## src/rtl/nop_pkg.sv

```systemverilog
// Shared definitions for the NOP stall unit: state encoding and default widths.
package nop_pkg;

    typedef enum logic [1:0] {
        NOP_IDLE = 2'd0,
        NOP_WAIT = 2'd1,
        NOP_DONE = 2'd2
    } nop_state_t;

    localparam int unsigned NOP_DATA_W = 20;
    localparam int unsigned NOP_CNT_W  = 8;
    localparam int unsigned NOP_RET_W  = 16;

endpackage

```

## src/rtl/nop_cycle_counter.sv

```systemverilog
// Loadable down-counter that times the WAIT phase of a NOP.
module nop_cycle_counter
    import nop_pkg::*;
#(
    parameter int unsigned CNT_W = NOP_CNT_W
) (
    input  logic             clk,
    input  logic             reset,
    input  logic             load,
    input  logic             en,
    input  logic [CNT_W-1:0] load_value,
    output logic [CNT_W-1:0] value,
    output logic             is_one
);

    always_ff @(posedge clk) begin
        if (reset) begin
            value <= '0;
        end else if (load) begin
            value <= load_value;
        end else if (en) begin
            value <= value - CNT_W'(1);
        end
    end

    assign is_one = (value == CNT_W'(1));

endmodule

```

## src/rtl/nop_delay.sv

```systemverilog
// Multi-cycle NOP unit: captures an operand, stalls a programmed number of
// cycles, then returns the operand with a one-cycle done pulse.
module nop_delay
    import nop_pkg::*;
#(
    parameter int unsigned DATA_W = NOP_DATA_W,
    parameter int unsigned CNT_W  = NOP_CNT_W,
    parameter int unsigned RET_W  = NOP_RET_W
) (
    input  logic              clk,
    input  logic              reset,
    input  logic              start,
    input  logic [DATA_W-1:0] data,
    input  logic [CNT_W-1:0]  cycles,
    input  logic              flush,
    output logic              busy,
    output logic              done,
    output logic [DATA_W-1:0] result,
    output logic [RET_W-1:0]  retired
);

    nop_state_t        state;
    logic [DATA_W-1:0] data_latch;
    logic [CNT_W-1:0]  count_value;
    logic              count_is_one;
    logic              accept;
    logic              short_nop;
    logic              count_load;
    logic              count_en;

    always_comb begin
        accept     = (state != NOP_WAIT) && start && !flush;
        short_nop  = (cycles <= CNT_W'(1));
        count_load = accept && !short_nop;
        count_en   = (state == NOP_WAIT) && !flush && (count_value > CNT_W'(1));
    end

    // WAIT lasts N-1 cycles, so the counter is loaded with N-1 and DONE
    // follows the cycle in which it reads one; N<=1 skips WAIT entirely.
    nop_cycle_counter #(
        .CNT_W (CNT_W)
    ) u_counter (
        .clk        (clk),
        .reset      (reset),
        .load       (count_load),
        .en         (count_en),
        .load_value (cycles - CNT_W'(1)),
        .value      (count_value),
        .is_one     (count_is_one)
    );

    always_ff @(posedge clk) begin
        if (reset) begin
            state      <= NOP_IDLE;
            busy       <= 1'b0;
            done       <= 1'b0;
            result     <= '0;
            retired    <= '0;
            data_latch <= '0;
        end else begin
            case (state)
                NOP_IDLE, NOP_DONE: begin
                    if (accept) begin
                        data_latch <= data;
                        if (short_nop) begin
                            state   <= NOP_DONE;
                            busy    <= 1'b0;
                            done    <= 1'b1;
                            result  <= data;
                            retired <= retired + RET_W'(1);
                        end else begin
                            state <= NOP_WAIT;
                            busy  <= 1'b1;
                            done  <= 1'b0;
                        end
                    end else begin
                        state <= NOP_IDLE;
                        busy  <= 1'b0;
                        done  <= 1'b0;
                    end
                end
                NOP_WAIT: begin
                    if (flush) begin
                        state <= NOP_IDLE;
                        busy  <= 1'b0;
                        done  <= 1'b0;
                    end else if (count_is_one) begin
                        state   <= NOP_DONE;
                        busy    <= 1'b0;
                        done    <= 1'b1;
                        result  <= data_latch;
                        retired <= retired + RET_W'(1);
                    end
                end
                default: begin
                    state <= NOP_IDLE;
                    busy  <= 1'b0;
                    done  <= 1'b0;
                end
            endcase
        end
    end

endmodule

```

## config.mk

```make
export PLATFORM = ihp-sg13g2
export DESIGN_NAME = nop_delay
export DESIGN_NICKNAME = d
export VERILOG_FILES = /design/src/rtl/nop_pkg.sv /design/src/rtl/nop_cycle_counter.sv /design/src/rtl/nop_delay.sv
export SDC_FILE = /design/constraint.sdc
export NUM_CORES = 1
export LEC_CHECK = 0
export BUFFER_PORTS_ARGS = -buffer_cell sg13g2_buf_4
export CAP_MARGIN = 40
export CORE_ASPECT_RATIO = 1.4
export CORE_MARGIN = 22
export CORE_UTILIZATION = 38
export CTS_CLUSTER_DIAMETER = 60
export CTS_CLUSTER_SIZE = 4
export DETAILED_ROUTE_END_ITERATION = 6
export GPL_TIMING_DRIVEN = 0
export PLACE_DENSITY = 0.71
export SLEW_MARGIN = 25
export SYNTH_ARGS = -nofsm -noshare
export SYNTH_HDL_FRONTEND = slang
export SYNTH_SLANG_ARGS = --single-unit
export TNS_END_PERCENT = 5
```

## constraint.sdc

```tcl
create_clock -name clk -period 2 [get_ports clk]
set_clock_uncertainty 0.2 [all_clocks]
set_input_delay 0.2 -clock clk [delete_from_list [all_inputs] [get_ports clk]]
set_output_delay 0.2 -clock clk [all_outputs]
set_load 0.005 [all_outputs]
```

==> results_dict.tcl <==
set metrics [dict create \
    stdcell_count 590 \
    outcome "complete, but fails checks" \
    finish.instance_area_um2 9200 \
    clock_power_share_pct 44.5 \
    crit_buf_inv 5 \
    ys_ff_latch 66 \
    synth_simple_gate_area_share_pct 23.7 \
    tns_ps 0 \
    place_ws_ps 45.2 \
    syn_inst 378 \
    worstSetupStartpointType "input pin" \
    dr.first_iter.drc_count 150 \
    cpLargestDelayFamily "buffers and inverters" \
    ctsResizeCount 0 \
    clkLatencyLatePin_ps 290 \
    syn_area_per_cell_um2 16.7 \
    first_global_vias 3180 \
    io_buffer_count 68 \
    yosysWarnings 1 \
    p_leak_nw 519 \
    max_clock_freq_ghz 0.516 \
    hpwl_um 10700 \
    cts_tree "built" \
    max_slew_margin_pct 83.3 \
    post-cts-setup-buffers 0 \
    rsz0062_at_grt "no" \
    vias_per_cell 5.29 \
    pwr_density_cell_nw_per_um2 418 \
    drt_pass1_iterations 4 \
    power.internal_mw 3.20 \
    row_count 40 \
    worst_path_max_delay_cell "dlygate4sd3_1" \
    clkTransAtPathRegs_ps 30 \
    area_growth_pct 45.8 \
    synth-xor-area-share_pct 1.84 \
    seqPwrFrac_pct 48.4 \
    die_area_um2 30000 \
    cts_sinks 66 \
    worstPathMaxFanout 8 \
    grt_pass1_wl_um 21400 \
    r2r_slack_ps 130 \
    io_pins 70 \
    synth_compound_area_share_pct 10.3 \
    synth_mux_area_share_pct 8.92 \
    gp_congestion 0.514 \
    p_sw_mw 0.639 \
    path_class "input pin to flop" \
    finalWirelength_um 13800 \
    post_synth_main_area_contributors "dfrbpq_1, mux2_1, nand2_1, a21oi_1, nand2b_1" \
    crit_chain "dlygate4sd3_1, buf_4, nor3_1, nand4_1, a22oi_1, buf_4, buf_8, buf_1, nand3_1, mux2_1" \
    pwr-share-comb_pct 7.1 \
    htree_levels 4 \
    final.period_utilization_pct 96.8 \
    setup_ws_ps 63.9 \
    switching_share_pct 16.6 \
    start_util_pct 38.5 \
    critPathMostFrequentCell "buf_4" \
    vias 3124 \
    cpPeakStageDelay_ps 360 \
    worstPathArrival_ps 1910 \
    post_route_cells_drive_above_1_share_pct 16.1 \
    dieHeight_um 196 \
    antenna_left 0 \
    antennaDiodeCount 0 \
    antenna_found_initial 0 \
    peakVddDrop_uv 3320 \
    violations "max-fanout violations" \
    netlist_area_um2 6310 \
    grt_max_degree 17 \
    ys_types 28 \
    period_needed_ps 1940 \
    root_buffer "buf_8" \
    setup_viol 0 \
    hold_violations 0 \
    endpoint_kind "flop" \
    place_inst 531 \
    mostFrequentLayoutCells "nand2_1, buf_4, dfrbpq_1, tiehi, a21oi_1" \
    grt_overflow 0 \
    nWellTaps 0 \
    synth_area_leader_cell "dfrbpq_1" \
    cp.required_ps 1980 \
    track_usage_pct 6.51 \
    slew_violations 0 \
    synth_top_area_share_pct 51.3 \
    whs_ps 25.2 \
    wire_per_inst_um 23.4 \
    place_area_um2 7910 \
    synth_comb_area_leader "simple AND/OR/NAND/NOR gates" \
    core_um2 16400 \
    drv_fanout 1 \
    cts_buffers 17 \
    die_width_um 153 \
    max-cap-violations 0 \
    drc 0 \
    synthFlopType "dfrbpq_1" \
    tightest_slew_ps 419 \
    utilization_pct 56.1 \
    hold_class "input pin to flop" \
    synth_seq_area_share_pct 51.3 \
    final_net_count 610 \
    clockBufferDepth 2 \
    mostFrequentLayoutCell "nand2_1" \
    power_mw 3.84 \
]
[per-layer routing]
layer / wire, um / share of wire [%] / GRT usage, % / up-vias
Metal5: 0 / 0 / 0 / -
Metal4: 231 / 1.7 / 0 / 0
Metal3: 5160 / 37 / 8.77 / 51
Metal2: 8420 / 61 / 18.5 / 1374
Metal1: - / - / - / 1699
[cell usage after synthesis, types with 7 or more instances]
cell / n
dfrbpq_1: 66
nor2b_1: 16
nand2b_1: 25
and2_1: 11
buf_1: 17
inv_1: 7
a21oi_1: 48
mux2_1: 31
o21ai_1: 8
nand3_1: 13
nand2_1: 70
nor2_1: 19
[area by class of cell]
class	count	area, um2
flip-flops and latches	66	3230
clock inverters	14	76.2
multi-input cells	280	2820
repair buffers	116	1590
tie cells	66	479
fillers	888	7210
plain buffers	24	207
clock buffers	17	749
inverters	7	38.1
[worst register-to-register path, delay by kind of cell, from the launching register on]
family / cells / stage delay (ps)
AO/OA/AOI/OAI: 1 / 150
buffers and inverters: 3 / 400
flip-flops: 1 / 210
multiplexers: 1 / 160
AND/OR/NAND/NOR: 3 / 620
[timing repair]
item / CTS / global route
hold buffers: 28 / 0
endpoints found under the setup margin: 0 / 1
endpoints found under the hold margin: 44 / 0
[flip-flops by register name, indices dropped and copies added (netlist names)]
| register | flops |
|---|---|
| result | 20 |
| retired | 16 |
| busy | 1 |
| data_latch | 20 |
| done | 1 |
| u_counter.value | 8 |
[power by group through the flow]
stage	combinational (mW)	clock [mW]	sequential, mW
4_1_cts	0.270	1.74	1.86
3_3_place_gp	0.217	0	1.87
5_1_grt	0.298	1.80	1.86
6_report	0.272	1.71	1.86
3_5_place_dp	0.234	0	1.87
2_1_floorplan	0.135	0	1.87
[cells by family after synthesis]
| kind of cell | count (synthesis) |
|---|---|
| AND/OR/NAND/NOR | 174 |
| multiplexers | 31 |
| buffers and inverters | 31 |
| other | 1 |
| XOR/XNOR | 8 |
| flip-flops | 66 |
| AO/OA/AOI/OAI | 67 |
[path summary, 6_finish.rpt]
kind                              startpoint                               to  cells after the start
max                                cycles[6]          retired[3]$_SDFFE_PP0P_                     10
min                                cycles[2]  u_counter.value[2]$_SDFFE_PP0P_                      5
max reg2reg  u_counter.value[4]$_SDFFE_PP0P_          retired[3]$_SDFFE_PP0P_                      8
min reg2reg      data_latch[16]$_SDFFE_PP0P_      data_latch[16]$_SDFFE_PP0P_                      2
Power figures use the tool's default switching activity.
